**src/rtl/instr_fetch_unit.sv**
```systemverilog
// Instruction fetch unit: drives the fetch PC into a synchronous instruction
// memory, buffers returned words in a small FIFO, and hands them to the
// decoder over a valid/ready handshake. A redirect flushes the buffer and
// restarts fetch at the new PC.
module instr_fetch_unit #(
    parameter logic [31:0] RESET_PC  = 32'h0000_0000,
    parameter int          DEPTH     = 2,
    parameter logic [31:0] NOP_INSTR = 32'h0000_0013
) (
    input  logic        clk,
    input  logic        rst,
    output logic        imem_req,
    output logic [31:0] imem_addr,
    input  logic [31:0] imem_rdata,
    input  logic        redirect_valid,
    input  logic [31:0] redirect_pc,
    output logic [31:0] instr_out,
    output logic [31:0] pc_out,
    output logic        instr_valid,
    input  logic        instr_ready
);

    localparam int AW = $clog2(DEPTH);
    localparam int CW = $clog2(DEPTH + 1);

    logic [31:0]   fetch_pc_q, fetch_pc_d;
    logic [31:0]   req_pc_q, req_pc_d;
    logic          inflight_q, inflight_d;
    logic          squash_q, squash_d;
    logic [CW-1:0] count_q, count_d;
    logic [AW-1:0] rd_ptr_q, rd_ptr_d;
    logic [AW-1:0] wr_ptr_q, wr_ptr_d;

    logic [31:0]   instr_mem_q [DEPTH];
    logic [31:0]   pc_mem_q    [DEPTH];

    logic          accept;
    logic          push;
    logic [CW:0]   occupancy;

    // Handshake, request decision and next-state for the fetch pointers.
    always_comb begin
        fetch_pc_d = fetch_pc_q;
        req_pc_d   = req_pc_q;
        inflight_d = inflight_q;
        squash_d   = squash_q;
        count_d    = count_q;
        rd_ptr_d   = rd_ptr_q;
        wr_ptr_d   = wr_ptr_q;

        instr_valid = (count_q != '0) && !rst;
        accept      = instr_valid && instr_ready;
        // Counting the in-flight slot guarantees room for the response.
        occupancy   = {1'b0, count_q} + {{CW{1'b0}}, inflight_q};
        imem_req    = !rst && !redirect_valid &&
                      ((occupancy < (CW+1)'(DEPTH)) || accept);
        push        = inflight_q && !squash_q && !redirect_valid;

        if (redirect_valid) begin
            fetch_pc_d = {redirect_pc[31:2], 2'b00};
            count_d    = '0;
            rd_ptr_d   = '0;
            wr_ptr_d   = '0;
            inflight_d = 1'b0;
            squash_d   = 1'b1;
        end else begin
            squash_d   = 1'b0;
            inflight_d = imem_req;
            if (imem_req) begin
                fetch_pc_d = fetch_pc_q + 32'd4;
                req_pc_d   = fetch_pc_q;
            end
            if (push) begin
                wr_ptr_d = wr_ptr_q + AW'(1);
            end
            if (accept) begin
                rd_ptr_d = rd_ptr_q + AW'(1);
            end
            case ({push, accept})
                2'b10:   count_d = count_q + CW'(1);
                2'b01:   count_d = count_q - CW'(1);
                default: count_d = count_q;
            endcase
        end
    end

    // Control state register with synchronous reset.
    always_ff @(posedge clk) begin
        if (rst) begin
            fetch_pc_q <= RESET_PC;
            req_pc_q   <= RESET_PC;
            inflight_q <= 1'b0;
            squash_q   <= 1'b0;
            count_q    <= '0;
            rd_ptr_q   <= '0;
            wr_ptr_q   <= '0;
        end else begin
            fetch_pc_q <= fetch_pc_d;
            req_pc_q   <= req_pc_d;
            inflight_q <= inflight_d;
            squash_q   <= squash_d;
            count_q    <= count_d;
            rd_ptr_q   <= rd_ptr_d;
            wr_ptr_q   <= wr_ptr_d;
        end
    end

    // FIFO storage; contents are only meaningful below count, so no reset.
    always_ff @(posedge clk) begin
        if (!rst && push) begin
            instr_mem_q[wr_ptr_q] <= imem_rdata;
            pc_mem_q[wr_ptr_q]    <= req_pc_q;
        end
    end

    assign imem_addr = fetch_pc_q;
    assign instr_out = instr_valid ? instr_mem_q[rd_ptr_q] : NOP_INSTR;
    assign pc_out    = instr_valid ? pc_mem_q[rd_ptr_q]    : 32'h0000_0000;

endmodule
```
**config.mk**
```make
export PLATFORM = ihp-sg13g2
export DESIGN_NAME = instr_fetch_unit
export DESIGN_NICKNAME = d
export VERILOG_FILES = /design/src/rtl/instr_fetch_unit.sv
export SDC_FILE = /design/constraint.sdc
export NUM_CORES = 1
export LEC_CHECK = 0
export ABC_AREA = 1
export BUFFER_PORTS_ARGS = -buffer_cell sg13g2_buf_2
export CAP_MARGIN = 30
export CORE_MARGIN = 30
export CORE_UTILIZATION = 25
export CTS_CLUSTER_DIAMETER = 30
export DETAILED_ROUTE_END_ITERATION = 7
export PLACE_DENSITY_LB_ADDON = 0.1
export SLEW_MARGIN = 5
export SYNTH_ARGS = -nofsm -noshare
export SYNTH_HDL_FRONTEND = slang
export SYNTH_SLANG_ARGS = --single-unit
```
**constraint.sdc**
```tcl
create_clock -name clk -period 2.7 [get_ports clk]
set_clock_uncertainty 0.15 [all_clocks]
set_input_delay 0.405 -clock clk [delete_from_list [all_inputs] [get_ports clk]]
set_output_delay 0.405 -clock clk [all_outputs]
set_load 0.1 [all_outputs]
```
**ihp-sg13g2_excerpts/config.mk**
```make
# Some lines of ihp-sg13g2/config.mk
# A value set with ?= is a default, which the design's own settings replace.
export DONT_USE_CELLS += \
sg13g2_lgcp_1 \
sg13g2_sighold \
sg13g2_slgcp_1 \
sg13g2_dfrbp_2
export IO_PLACER_V ?= Metal2
export IO_PLACER_H ?= Metal3
export MIN_ROUTING_LAYER    ?= Metal2
export MAX_ROUTING_LAYER    ?= Metal5
```
**ihp-sg13g2_excerpts/tech.lef**
```lef
# Some lines of ihp-sg13g2/lef/sg13g2_tech.lef
LAYER Metal2
  TYPE ROUTING ;
  DIRECTION VERTICAL ;
  PITCH 0.48 ;
  WIDTH 0.20 ;
END Metal2
LAYER Metal3
  TYPE ROUTING ;
  DIRECTION HORIZONTAL ;
  PITCH 0.42 ;
  WIDTH 0.20 ;
END Metal3
LAYER Metal4
  TYPE ROUTING ;
  DIRECTION VERTICAL ;
  PITCH 0.48 ;
  WIDTH 0.20 ;
END Metal4
LAYER Metal5
  TYPE ROUTING ;
  DIRECTION HORIZONTAL ;
  PITCH 0.42 ;
  WIDTH 0.20 ;
END Metal5
# Some lines of ihp-sg13g2/lef/sg13g2_stdcell.lef
SITE CoreSite
  CLASS CORE ;
  SIZE 0.48 BY 3.78 ;
END CoreSite
```
**ihp-sg13g2_excerpts/setRC.tcl**
```tcl
# Some lines of ihp-sg13g2/setRC.tcl
# Resistance in kohm and capacitance in pF, per um of wire. Final timing uses extracted values instead.
set_layer_rc -layer Metal2 -resistance 2.53519E-03 -capacitance 1.69121E-04
set_layer_rc -layer Metal3 -resistance 1.54329E-03 -capacitance 1.82832E-04
set_layer_rc -layer Metal4 -resistance 6.31424E-04 -capacitance 1.66454E-04
set_layer_rc -layer Metal5 -resistance 6.84051E-04 -capacitance 8.57431E-05
set_wire_rc -signal -resistance 2.07259E-03 -capacitance 1.73072E-04
set_wire_rc -clock -resistance 2.48603E-03 -capacitance 1.44812E-04
```
**ihp-sg13g2_excerpts/cells.lib**
```liberty
/* Excerpt of the cell library that the flow read, with its values unchanged. It holds, for a
   selection of cell families, the type with the most instances after synthesis of the first run. It
   also covers part of the worst setup path after layout of the first run. Some of that path's arcs
   have their delay table, with only the index points near the path's slews and loads. Everything
   else is left out. */
/* ihp-sg13g2/lib/sg13g2_stdcell_typ_1p20V_25C.lib */
library (sg13g2_stdcell_typ_1p20V_25C) {
  delay_model : table_lookup;
  capacitive_load_unit (1,pf);
  leakage_power_unit : "1pW";
  time_unit : "1ns";
  voltage_unit : "1V";
  input_threshold_pct_fall : 50;
  input_threshold_pct_rise : 50;
  nom_temperature : 25;
  nom_voltage : 1.2;
  output_threshold_pct_fall : 50;
  output_threshold_pct_rise : 50;
  slew_lower_threshold_pct_fall : 20;
  slew_lower_threshold_pct_rise : 20;
  slew_upper_threshold_pct_fall : 80;
  slew_upper_threshold_pct_rise : 80;
  operating_conditions (sg13g2_stdcell_typ_1p20V_25C) {
    process : 1;
    temperature : 25;
    voltage : 1.2;
  }
  lu_table_template (TIMING_DELAY_7x7ds1) {
    variable_1 : input_net_transition;
    variable_2 : total_output_net_capacitance;
  }
  cell (sg13g2_a21oi_1) {
    area : 9.072;
    pin (Y) {
      direction : "output";
      function : "!((A1*A2)+B1)";
      max_capacitance : 0.3;
      timing () {
        related_pin : "A1";
        timing_sense : negative_unate;
        timing_type : combinational;
        cell_rise (TIMING_DELAY_7x7ds1) {
          index_1 ("0.0186, 0.0966, 0.174");
          index_2 ("0.001, 0.0234");
          values ( \
            "0.0469102, 0.178703", \
            "0.0726478, 0.211162", \
            "0.0867366, 0.238452" \
          );
        }
      }
    }
    pin (A1) {
      direction : "input";
      capacitance : 0.00301392;
    }
    pin (A2) {
      direction : "input";
      capacitance : 0.00304949;
    }
    pin (B1) {
      direction : "input";
      capacitance : 0.00287829;
    }
  }
  cell (sg13g2_buf_1) {
    area : 7.2576;
    pin (X) {
      direction : "output";
      function : "A";
      max_capacitance : 0.3;
      timing () {
        related_pin : "A";
        timing_sense : positive_unate;
        timing_type : combinational;
        cell_fall (TIMING_DELAY_7x7ds1) {
          index_1 ("0.0186, 0.0966");
          index_2 ("0.001, 0.0234");
          values ( \
            "0.0526983, 0.107891", \
            "0.0854813, 0.142136" \
          );
        }
      }
    }
    pin (A) {
      direction : "input";
      capacitance : 0.00226339;
    }
  }
  cell (sg13g2_dfrbpq_1) {
    area : 48.9888;
    cell_leakage_power : 510.516;
    pin (Q) {
      direction : "output";
      function : "IQ";
      max_capacitance : 0.3;
    }
    pin (CLK) {
      direction : "input";
      capacitance : 0.00276968;
    }
    pin (D) {
      direction : "input";
      capacitance : 0.00141962;
    }
    pin (RESET_B) {
      direction : "input";
      capacitance : 0.00508666;
    }
    ff (IQ,IQN) {
      clear : "RESET_B'";
      clocked_on : "CLK";
      next_state : "D";
    }
  }
  cell (sg13g2_dfrbpq_2) {
    area : 50.8032;
    pin (Q) {
      direction : "output";
      function : "IQ";
      max_capacitance : 0.6;
      timing () {
        related_pin : "CLK";
        timing_sense : non_unate;
        timing_type : rising_edge;
        cell_rise (TIMING_DELAY_7x7ds1) {
          index_1 ("0.0186, 0.0966");
          index_2 ("0.001, 0.0468");
          values ( \
            "0.167479, 0.239245", \
            "0.205028, 0.276785" \
          );
        }
      }
    }
    pin (CLK) {
      direction : "input";
      capacitance : 0.00277906;
    }
    pin (D) {
      direction : "input";
      capacitance : 0.00142328;
    }
    pin (RESET_B) {
      direction : "input";
      capacitance : 0.00513072;
    }
    ff (IQ,IQN) {
      clear : "RESET_B'";
      clocked_on : "CLK";
      next_state : "D";
    }
  }
  cell (sg13g2_nand2_1) {
    area : 7.2576;
    cell_leakage_power : 81.2456;
    pin (Y) {
      direction : "output";
      function : "!(A*B)";
      max_capacitance : 0.3;
    }
    pin (A) {
      direction : "input";
      capacitance : 0.00288593;
    }
    pin (B) {
      direction : "input";
      capacitance : 0.00297812;
    }
  }
  cell (sg13g2_nand4_1) {
    area : 10.8864;
    pin (Y) {
      direction : "output";
      function : "!(A*B*C*D)";
      max_capacitance : 0.3;
      timing () {
        related_pin : "A";
        timing_sense : negative_unate;
        timing_type : combinational;
        cell_fall (TIMING_DELAY_7x7ds1) {
          index_1 ("0.0186, 0.0966, 0.174, 0.3294");
          index_2 ("0.001, 0.0234");
          values ( \
            "0.0571422, 0.23621", \
            "0.0832838, 0.269501", \
            "0.101703, 0.302745", \
            "0.128065, 0.362824" \
          );
        }
      }
    }
    pin (A) {
      direction : "input";
      capacitance : 0.00287103;
    }
    pin (B) {
      direction : "input";
      capacitance : 0.00301034;
    }
    pin (C) {
      direction : "input";
      capacitance : 0.00302907;
    }
    pin (D) {
      direction : "input";
      capacitance : 0.00299934;
    }
  }
  cell (sg13g2_nor2_2) {
    area : 10.8864;
    pin (Y) {
      direction : "output";
      function : "!(A+B)";
      max_capacitance : 0.3;
      timing () {
        related_pin : "B";
        timing_sense : negative_unate;
        timing_type : combinational;
        cell_rise (TIMING_DELAY_7x7ds1) {
          index_1 ("0.0186, 0.0966");
          index_2 ("0.001, 0.0234");
          values ( \
            "0.0310609, 0.0993172", \
            "0.0515849, 0.133242" \
          );
        }
      }
    }
    pin (A) {
      direction : "input";
      capacitance : 0.00580332;
    }
    pin (B) {
      direction : "input";
      capacitance : 0.00560432;
    }
  }
  cell (sg13g2_o21ai_1) {
    area : 9.072;
    cell_leakage_power : 126.64;
    pin (Y) {
      direction : "output";
      function : "!((A1+A2)*B1)";
      max_capacitance : 0.3;
    }
    pin (A1) {
      direction : "input";
      capacitance : 0.00337155;
    }
    pin (A2) {
      direction : "input";
      capacitance : 0.0033406;
    }
    pin (B1) {
      direction : "input";
      capacitance : 0.00320963;
    }
  }
}
```
Cells and area after synthesis of the first run, for the excerpt's cell types
cells by type
  library cell                   number  total area (µm²)
  dfrbpq_1                       191     9356.9
  nand2_1                        168     1219.3
  o21ai_1                        159     1442.4
  a21oi_1                        99      898.1
  buf_1                          75      544.3
  nand4_1                        5       54.4
  nor2_2                         1       10.9
  types not in the excerpt (19)  355     2825.8
  all cells                      1053    16352.2

Worst setup path after layout of the first run, arc by arc
With extracted wires. A load is pins plus wire; the timer also models wire resistance, so a delay can differ from the table's value at that load.

launch
  path type = register -> register
  clock arrival at the launching flip-flop = 0.3718 ns

arc by arc
  library cell  pins    edges       input wire delay (ns)  slew at the input (ns)  load (pF)  cell delay (ns)  arrival at the output (ns)
  dfrbpq_2      CLK->Q  rise->rise  0.0000                 0.0266                  0.0284     0.2141           0.5858
  nand2_2       B->Y    rise->fall  0.0003                 0.0688                  0.0195     0.0924           0.6786
  nor3_2        C->Y    fall->rise  0.0003                 0.0739                  0.0087     0.0981           0.7770
  nand4_1       A->Y    rise->fall  0.0001                 0.0950                  0.0186     0.2291           1.0062
  nor3_2        C->Y    fall->rise  0.0003                 0.2339                  0.0099     0.1389           1.1454
  nand4_1       A->Y    rise->fall  0.0001                 0.1236                  0.0108     0.1732           1.3188
  nor3_2        C->Y    fall->rise  0.0001                 0.1582                  0.0101     0.1260           1.4449
  nand4_1       A->Y    rise->fall  0.0001                 0.1147                  0.0143     0.2000           1.6450
  nor3_2        C->Y    fall->rise  0.0002                 0.1921                  0.0135     0.1499           1.7951
  nand4_1       D->Y    rise->fall  0.0002                 0.1369                  0.0055     0.1546           1.9500
  buf_2         A->X    fall->fall  0.0000                 0.1007                  0.0181     0.1219           2.0719
  buf_1         A->X    fall->fall  0.0004                 0.0414                  0.0064     0.0757           2.1480
  nor2_2        B->Y    fall->rise  0.0000                 0.0297                  0.0097     0.0611           2.2092
  nand2_2       A->Y    rise->fall  0.0000                 0.0608                  0.0147     0.0724           2.2816
  nor2b_2       A->Y    fall->rise  0.0002                 0.0599                  0.0075     0.0619           2.3437
  nand2b_1      A_N->Y  rise->rise  0.0000                 0.0543                  0.0042     0.0766           2.4204
  nand3_1       A->Y    rise->fall  0.0000                 0.0379                  0.0037     0.0672           2.4876
  a21oi_1       A1->Y   fall->rise  0.0000                 0.0707                  0.0031     0.0771           2.5647

end of the path
  arrival time = 2.5647 ns
  required time = 2.7955 ns
  setup slack = 0.2308 ns

==> results of run 1 <==
## stage by stage
stage                util  std cells
floorplan               -       1246
global placement    0.323       1450
detailed placement  0.323       1450
CTS                 0.346       1502
global route        0.346       1504
finish              0.346       1504
## worst min-delay path, cell delays in order
cell     delay, ns
buf_2         0.06
nand2_1       0.04
o21ai_1       0.04
## metal layers
| layer | up-vias | part of all wire | GRT usage |
|---|---|---|---|
| Metal1 | 4310 | - | - |
| Metal2 | 3201 | 0.48 | 0.103 |
| Metal3 | 4 | 0.52 | 0.0948 |
| Metal4 | 0 | 0.00051 | 0 |
| Metal5 | - | 0 | 0 |
## state kept, by name, indices dropped and copies added, names as in the netlist, named ones only
name	cells
imem_addr	30
count_q	2
req_pc_q	30
rd_ptr_q	1
wr_ptr_q	1
inflight_q	1
pc_mem_q	60
instr_mem_q	64
squash_q	1
## final cells by class
| cell class | count | share of cell area |
|---|---|---|
| Tie cell | 195 | 0.0632 |
| Inverter | 112 | 0.0272 |
| Timing Repair Buffer | 282 | 0.164 |
| Clock buffer | 51 | 0.0678 |
| Clock inverter | 1 | 0.000243 |
| Multi-Input combinational cell | 672 | 0.260 |
| Sequential cell | 191 | 0.418 |
## path summary, 6_finish.rpt
kind         depth (start not counted)  slack (ns)               start                  to
max                                 17        0.23        imem_addr[3]       imem_addr[30]
min                                  3        0.06      redirect_pc[2]        imem_addr[2]
max reg2reg                         17        0.23        imem_addr[3]       imem_addr[30]
min reg2reg                          2        0.13  instr_mem_q[0][25]  instr_mem_q[0][25]
## kinds of logic after synthesis
kind of cell    after synthesis  share of synthesized area
compound gates              288                      0.164
xor+xnor                      4                    0.00355
buf+inv                     188                     0.0715
flops                       191                      0.572
mux                           1                    0.00111
other cells                   2                   0.000888
simple gates                379                      0.187
## placed cells by master, fill, tap and decap left out, types with 3 or more instances in the layout
| cell | count |
|---|---|
| a21oi_1 | 98 |
| a22oi_1 | 27 |
| buf_1 | 116 |
| buf_16 | 49 |
| buf_2 | 125 |
| buf_8 | 41 |
| dfrbpq_1 | 188 |
| dfrbpq_2 | 3 |
| inv_1 | 113 |
| nand2_1 | 168 |
| nand3_1 | 54 |
| nand4_1 | 5 |
| nor2_1 | 73 |
| nor2b_1 | 64 |
| nor3_1 | 4 |
| nor3_2 | 5 |
| o21ai_1 | 159 |
| tiehi | 191 |
| tielo | 4 |
| xnor2_1 | 3 |
## power breakdown
part	internal [W]	switching [W]
sequential	0.00411	0.0000694
clock	0.00177	0.000890
combinational	0.000203	0.000357
total	0.00608	0.00132
==> results.tsv, run 1 <==
metric	value	unit
final-setup-viol-count	0	
fillers	4263	
gp_congestion	0.520	
rsz0062_at_grt	no	
cp_data_arrival_time	2.56	ns
worst_slew_pin_slew	0.363	ns
drc	0	
tap_cells	0	
antenna_cells	0	
yosysSeqAreaShare	0.572	
chipHeight	316	um
grt_pass1_wl	55900	um
grt_max_degree	17	
via_per_inst	5.00	
portBuffers	159	
crit_chain	nand2_2 -> nor3_2 -> nand4_1 -> nor3_2 -> nand4_1 -> nor3_2 -> nand4_1 -> nor3_2 -> nand4_1 -> buf_2 -> buf_1 -> nor2_2 -> nand2_2 -> nor2b_2 -> nand2b_1 -> nand3_1 -> a21oi_1	
timing.hold.worst.class	in2reg	
rows	67	
cp-end-kind	flip-flop	
multi_input_area	5820	um2
clock-sinks	191	
cp-start-kind	flip-flop	
route.metal3.wl	19300	um
wl_metal4	19	um
vias	7515	
drive_gt1_frac	0.154	
cp_top_family	simple AND/OR/NAND/NOR gates	
clockRootBuffer	buf_8	
place_area	20900	um2
dp_slack	0.221	ns
core	64700	um2
final_nets	1571	
post_synth_instance_area	16400	um2
die_w	316	um
ys_seq_elements	191	
drv_fanout	1	
totalWireLength	37400	um
critPathSlowestCell	nand4_1	
regArea	9360	um2
cts_buffers	49	
ys_types	26	
violations	max-fanout violations	
clk_path_buf_depth	3	
yosys.area.top_type_share	0.572	
fin_crit_sh	0.915	
floorplan.initialDensity	0.253	
slowest_delay	0.23	ns
crit_buf_inv	2	
maxCapViolCount	0	
synth_top_area_cell	dfrbpq_1	
syn_to_final_growth	37.0	%
avgSynthCellArea	15.5	um2
fin_area	22400	um2
yosysMostFrequentCell	dfrbpq_1	
drtIter0Drc	184	
finalHoldViolCount	0	
critPathKind	reg2reg	
clock_latency	0.38	ns
first_pass_iters	4	
antenna_found_initial	0	
finalMaxSlewViolations	0	
cts.clk_slew.worst_paths	0.03	ns
yosysWarnings	1	
peakVddDrop	6.19	mV
dp_hpwl	29700	um
finalSetupTns	0	ns
cts_setup_buffers	0	
p_total	0.00740	W
ios	166	
whs	0.0588	ns
crit_path_max_fanout	5	
grt_overflow_total	0	
wl_per_cell	24.8	um
cellPowerDensity	330	nW/um2
synthTopCellsByCount	dfrbpq_1 (191), nand2_1 (168), o21ai_1 (159), inv_1 (112), a21oi_1 (99)	
drt-metal2-wl	18100	um
required	2.80	ns
grt_use_total	0.0494	
yosys-top-cells-area	dfrbpq_1 (57%), o21ai_1 (8.8%), nand2_1 (7.5%)	
syn_inst	1053	
status	finished with violations	
synth_ff_type	dfrbpq_1	
timing.fmax	0.405	GHz
p_leak	2770	nW
cts_resized	0	
cts_tree	built	
slew_headroom	0.855	
hold_buffers	0	
fin_crit	2.47	ns
cts_max_level	5	
ant_nets	0	
grt_pass1_vias	8406	
fin_ws	0.231	ns
dieArea	99700	um2
No activity file was read; power rests on OpenSTA's default activity.
==> run 2: changes to the inputs <==
- clock period: 2.7 -> 2.1 ns (I/O delays scaled with it)
==> results.tsv, run 2 (same netlist as run 1, synthesis figures left out) <==
metric	value	unit	change
clockPowerShare	0.356		-0.004
rsz0062_at_grt	yes		
slowest_delay	0.19	ns	-0.04 ns
grt_pass1_wl	58300	um	+4.3%
floorplan.initialDensity	0.253		unchanged
drt-metal2-wl	18300	um	+1.3%
fin_crit	2.20	ns	-0.274 ns
switchingPower	0.00173	W	+31%
die_w	316	um	unchanged
antenna_found_initial	0		unchanged
reg2reg_slack	-0.1	ns	-0.33 ns
drtIter0Drc	261		+42%
timing.hold.worst.class	in2reg		
cp_data_arrival_time	2.30	ns	-0.26 ns
totalWireLength	38200	um	+2.4%
final_core_util	0.383		+0.0363
tap_cells	0		unchanged
finalMaxSlewViolations	0		unchanged
final_nets	1661		+5.7%
crit_chain	nand2_2 -> nor3_2 -> nand4_1 -> buf_2 -> nor3_2 -> nand4_1 -> nor3_2 -> nand4_1 -> nor3_2 -> nand4_1 -> buf_4 -> nor3_2 -> nand3_1 -> nand2_1 -> nand3_1 -> a21oi_2		
drc	0		unchanged
critPathKind	reg2reg		
crit_path_max_fanout	4		-1
clk_path_buf_depth	3		unchanged
final-setup-viol-count	5		+5
dieArea	99700	um2	unchanged
fin_ws	-0.0954	ns	-0.326 ns
cellPowerDensity	388	nW/um2	+18%
rows	67		unchanged
peakVddDrop	13.1	mV	+110%
wl_metal4	127	um	+570%
clockRootBuffer	buf_8		
wl_per_cell	24.0	um	-3.4%
route.metal3.wl	19800	um	+2.8%
core	64700	um2	unchanged
crit_buf_inv	2		unchanged
cts.clk_slew.worst_paths	0.03	ns	about the same
syn_to_final_growth	51.4	%	
grt_use_total	0.0511		+0.00167
cts_max_level	5		unchanged
dp_hpwl	30300	um	+2.2%
timing.fmax	0.456	GHz	+12%
p_total	0.00961	W	+30%
layout_commonest_cell	tiehi		
gp_congestion	0.525		+0.94%
grt_overflow_total	0		unchanged
violations	max-fanout violations, negative setup slack		
finalHoldViolCount	0		unchanged
cts_tree	built		
path_common_cell	nor3_2		
internal_power	0.00788	W	+30%
maxCapViolCount	0		unchanged
regMostFlops	instr_mem_q		
vias	7984		+6.2%
ant_nets	0		unchanged
drive_gt1_frac	0.196		+0.0428
cp_top_family	simple AND/OR/NAND/NOR gates		
fin_crit_sh	1.05		+0.131
largest_reg_flops	64		unchanged
first_pass_iters	4		unchanged
portBuffers	159		unchanged
combPwrFrac	0.086		+0.010
clock_latency	0.38	ns	about the same
critPathSlowestCell	dfrbpq_2		
status	finished with violations		
chipHeight	316	um	unchanged
worst_slew_pin_slew	0.466	ns	+0.102 ns
required	2.20	ns	-0.60 ns
top_regs	instr_mem_q x64, pc_mem_q x60		
antenna_cells	0		unchanged
via_per_inst	5.01		+0.24%
slew_headroom	0.814		-0.0408
grt_pass1_vias	8811		+4.8%
drv_fanout	1		unchanged
switching_share	0.180		+0.00183
clock-sinks	191		unchanged
p_leak	2680	nW	-3.3%
grt_max_degree	17		unchanged
cp-start-kind	flip-flop		
layout_common_cells	tiehi (191), dfrbpq_1 (187), nand2_1 (166)		
ios	166		unchanged
seq_power_share	0.559		-0.006
cp-end-kind	flip-flop		
cts_buffers	49		unchanged
[run 2: area by class of cell]
type                    instances  area, um2
multi-input cells             672       6040
fillers                      4129      39900
inverters                     112        615
tie cells                     195       1420
repair buffers                372       5800
clock inverters                 1       5.44
clock buffers                  51       1520
flip-flops and latches        191       9360
[run 2: power groups by stage]
stage	clock (W)	combinational, W	sequential (W)
4_1_cts	0.00352	0.000832	0.00537
5_1_grt	0.00367	0.000917	0.00539
3_3_place_gp	0	0.000762	0.00541
2_1_floorplan	0	0.000436	0.00551
3_5_place_dp	0	0.000763	0.00542
6_report	0.00342	0.000822	0.00537
[run 2: worst reg2reg max path: stages (launching register included)]
cell and delay [ns]:
dfrbpq_2 0.19, nand2_2 0.06, nor3_2 0.10, nand4_1 0.11
buf_2 0.11, nor3_2 0.08, nand4_1 0.15, nor3_2 0.13
nand4_1 0.17, nor3_2 0.15, nand4_1 0.13, buf_4 0.11
nor3_2 0.12, nand3_1 0.12, nand2_1 0.05, nand3_1 0.09
a21oi_2 0.07
[run 2: worst paths after layout]
check | start | end | depth (start not counted)
worst max-delay path | imem_addr[3] | imem_addr[31] | 16
worst min-delay path | instr_ready | rd_ptr_q | 3
worst max register to register | imem_addr[3] | imem_addr[31] | 16
worst min register to register | pc_mem_q[0][19] | pc_mem_q[0][19] | 2
[run 2: metrics by stage]
stage | TNS (ns) | setup slack (ns) | cells | cell area [um2] | hold WS [ns]
5_1_grt | -2.30 | -0.336 | 1594 | 24800 | 0.00672
3_3_place_gp | -0.537 | -0.130 | 1479 | 22200 | 0.127
6_report | -0.340 | -0.0954 | 1594 | 24800 | 0.0429
3_5_place_dp | -0.758 | -0.164 | 1479 | 22200 | 0.130
2_1_floorplan | -3.42 | -0.428 | 1246 | 18000 | 0.112
4_1_cts | -0.692 | -0.155 | 1590 | 24700 | 0.000383
[run 2: per-layer routing]
| layer | part of all wire | GRT usage | up-vias |
|---|---|---|---|
| Metal2 | 0.48 | 0.107 | 3483 |
| Metal5 | 0 | 0 | - |
| Metal4 | 0.0033 | 0 | 0 |
| Metal3 | 0.52 | 0.0978 | 18 |
| Metal1 | - | - | 4483 |
[run 2: timing repair]
action | 4_1_cts | 5_1_grt
endpoints found under the hold margin | 88 | 0
setup endpoints to repair | 7 | 18
setup buffers | 3 | 4
resized for setup | 1 | 6
pin swaps | 1 | 3
hold buffers | 56 | 0
==> run 3: changes to the inputs <==
- SKIP_LAST_GASP: unset -> 1
- clock period: 2.1 -> 1.8 ns (I/O delays scaled with it)
==> results.tsv, run 3 (same netlist as run 1, synthesis figures left out) <==
metric	value	unit	change
cp-start-kind	flip-flop		
floorplan.initialDensity	0.253		unchanged
antenna_found_initial	0		unchanged
cp-end-kind	flip-flop		
grt_pass1_wl	58100	um	-0.26%
grt_max_degree	17		unchanged
cp_data_arrival_time	2.32	ns	+0.02 ns
antenna_cells	0		unchanged
tap_cells	0		unchanged
fillers	4130		+0.024%
cts_buffers	49		unchanged
dp.cells	1489		+0.68%
cellPowerDensity	445	nW/um2	+15%
final_core_util	0.391		+0.00847
switching_share	0.181		+0.00138
via_per_inst	4.99		-0.45%
seq_power_share	0.557		-0.002
cts_max_level	5		unchanged
peakVddDrop	11.5	mV	-12%
crit_path_max_fanout	4		unchanged
drive_gt1_frac	0.213		+0.0171
layout_common_cells	tiehi (191), dfrbpq_1 (184), nand2_1 (160)		
switchingPower	0.00204	W	+18%
worst_slew_pin_slew	0.268	ns	-0.197 ns
timing.fmax	0.451	GHz	-0.95%
fin_crit	2.22	ns	+0.0211 ns
clock_latency	0.38	ns	about the same
drv_fanout	1		unchanged
finalMaxSlewViolations	0		unchanged
r2r_start	imem_addr[3]		
rsz0062_at_grt	yes		
violations	max-fanout violations, negative setup slack		
clock-sinks	191		unchanged
clockRootBuffer	buf_8		
top_regs	instr_mem_q x64, pc_mem_q x60		
portBuffers	159		unchanged
rows	67		unchanged
die_w	316	um	unchanged
combPwrFrac	0.088		+0.002
p_leak	2650	nW	-1.0%
drtIter0Drc	250		-4.2%
critPathKind	reg2reg		
first_pass_iters	4		unchanged
cts_tree	built		
layout.cells.non_filler	1616		+1.4%
internal_power	0.00921	W	+17%
cp-startpoint	imem_addr[3]		
clockPowerShare	0.355		about the same
dieArea	99700	um2	unchanged
status	finished with violations		
layout_commonest_cell	tiehi		
whs	0.0844	ns	+0.0414 ns
core	64700	um2	unchanged
wl_per_cell	23.8	um	-0.82%
regMostFlops	instr_mem_q		
ant_nets	0		unchanged
worstHoldStart	instr_ready		
grt_use_total	0.0507		-0.000391
dp_slack	-0.435	ns	-0.271 ns
gp_congestion	0.517		-1.5%
required	1.90	ns	-0.30 ns
chipHeight	316	um	unchanged
vias	8058		+0.93%
totalWireLength	38500	um	+0.55%
grt_overflow_total	0		unchanged
clk_path_buf_depth	3		unchanged
final-setup-viol-count	12		+7
ios	166		unchanged
largest_reg_flops	64		unchanged
syn_to_final_growth	54.7	%	
fin_ws	-0.416	ns	-0.321 ns
grt_pass1_vias	8876		+0.74%
timing.hold.worst.class	in2reg		
finalHoldViolCount	0		unchanged
cts.clk_slew.worst_paths	0.03	ns	about the same
drc	0		unchanged
fin_crit_sh	1.23		+0.186
slew_headroom	0.893		+0.0787
final_nets	1684		+1.4%
maxCapViolCount	0		unchanged
dp_hpwl	30100	um	-0.76%
## run 3: cell types whose count changed in the layout (fill, tap and decap cells not counted), moves of 3 or more
cell	previous run	this run
dlygate4sd3_1	56	65
buf_8	37	44
inv_1	110	104
nand2_1	166	160
nand2_2	4	10
inv_2	3	7
buf_16	75	78
buf_4	10	13
dfrbpq_1	187	184
dfrbpq_2	4	7
## run 3: timing repair
| action | CTS | global route |
|---|---|---|
| hold buffers | 65 | 0 |
| pin swaps | 6 | 15 |
| gates cloned | 0 | 0 |
| hold endpoints to repair | 96 | 0 |
| endpoints found under the setup margin | 68 | 70 |
| setup buffers | 8 | 6 |
| resized for setup | 16 | 27 |
## run 3: worst paths after layout
kind | cells after the start | to | slack, ns
setup / recovery | 17 | imem_addr[31] | -0.42
hold / removal | 4 | rd_ptr_q | 0.08
setup reg to reg | 17 | imem_addr[31] | -0.42
hold reg to reg | 2 | pc_mem_q[0][23] | 0.13
## run 3: critical path: stages (launching register included)
cell and delay (ns):
dfrbpq_2 0.18, nand2_2 0.06, nor3_2 0.11, nand4_1 0.12, buf_2 0.11, nor3_2 0.08
nand4_1 0.14, nor3_2 0.12, nand4_1 0.11, buf_2 0.12, nor3_2 0.10, nand4_1 0.12
buf_4 0.11, nor3_2 0.11, nand3_1 0.11, nand2_1 0.06, nand3_1 0.10, a21oi_2 0.07
## run 3: metal layers
metal,wire (um),vias up,GRT usage
Metal5,11,-,0
Metal4,105,5,0
Metal3,19900,27,0.0974
Metal2,18400,3502,0.106
Metal1,-,4524,-
## run 3: area by class of cell
| class | count | area, um2 | share of cell area |
|---|---|---|---|
| Clock buffer | 50 | 1510 | 0.0597 |
| Clock inverter | 1 | 5.44 | 0.000215 |
| Inverter | 112 | 633 | 0.0250 |
| Multi-Input combinational cell | 672 | 6070 | 0.240 |
| Sequential cell | 191 | 9370 | 0.370 |
| Tie cell | 195 | 1420 | 0.0559 |
| Timing Repair Buffer | 395 | 6300 | 0.249 |
## run 3: through the flow
stage | setup TNS [ns] | power [W] | instance area, um2
3_3_place_gp | -3.52 | 0.00722 | 22400
3_5_place_dp | -3.45 | 0.00722 | 22400
2_1_floorplan | -7.62 | 0.00695 | 18200
4_1_cts | -3.63 | 0.0114 | 25200
5_1_grt | -6.12 | 0.0117 | 25300
6_report | -3.40 | 0.0113 | 25300
## run 3: power groups by stage
stage / registers, W / clock network, W / logic, W
6_report: 0.00626 / 0.00400 / 0.000994
4_1_cts: 0.00626 / 0.00412 / 0.00100
5_1_grt: 0.00628 / 0.00429 / 0.00111
2_1_floorplan: 0.00642 / 0 / 0.000522
3_3_place_gp: 0.00631 / 0 / 0.000908
3_5_place_dp: 0.00632 / 0 / 0.000906
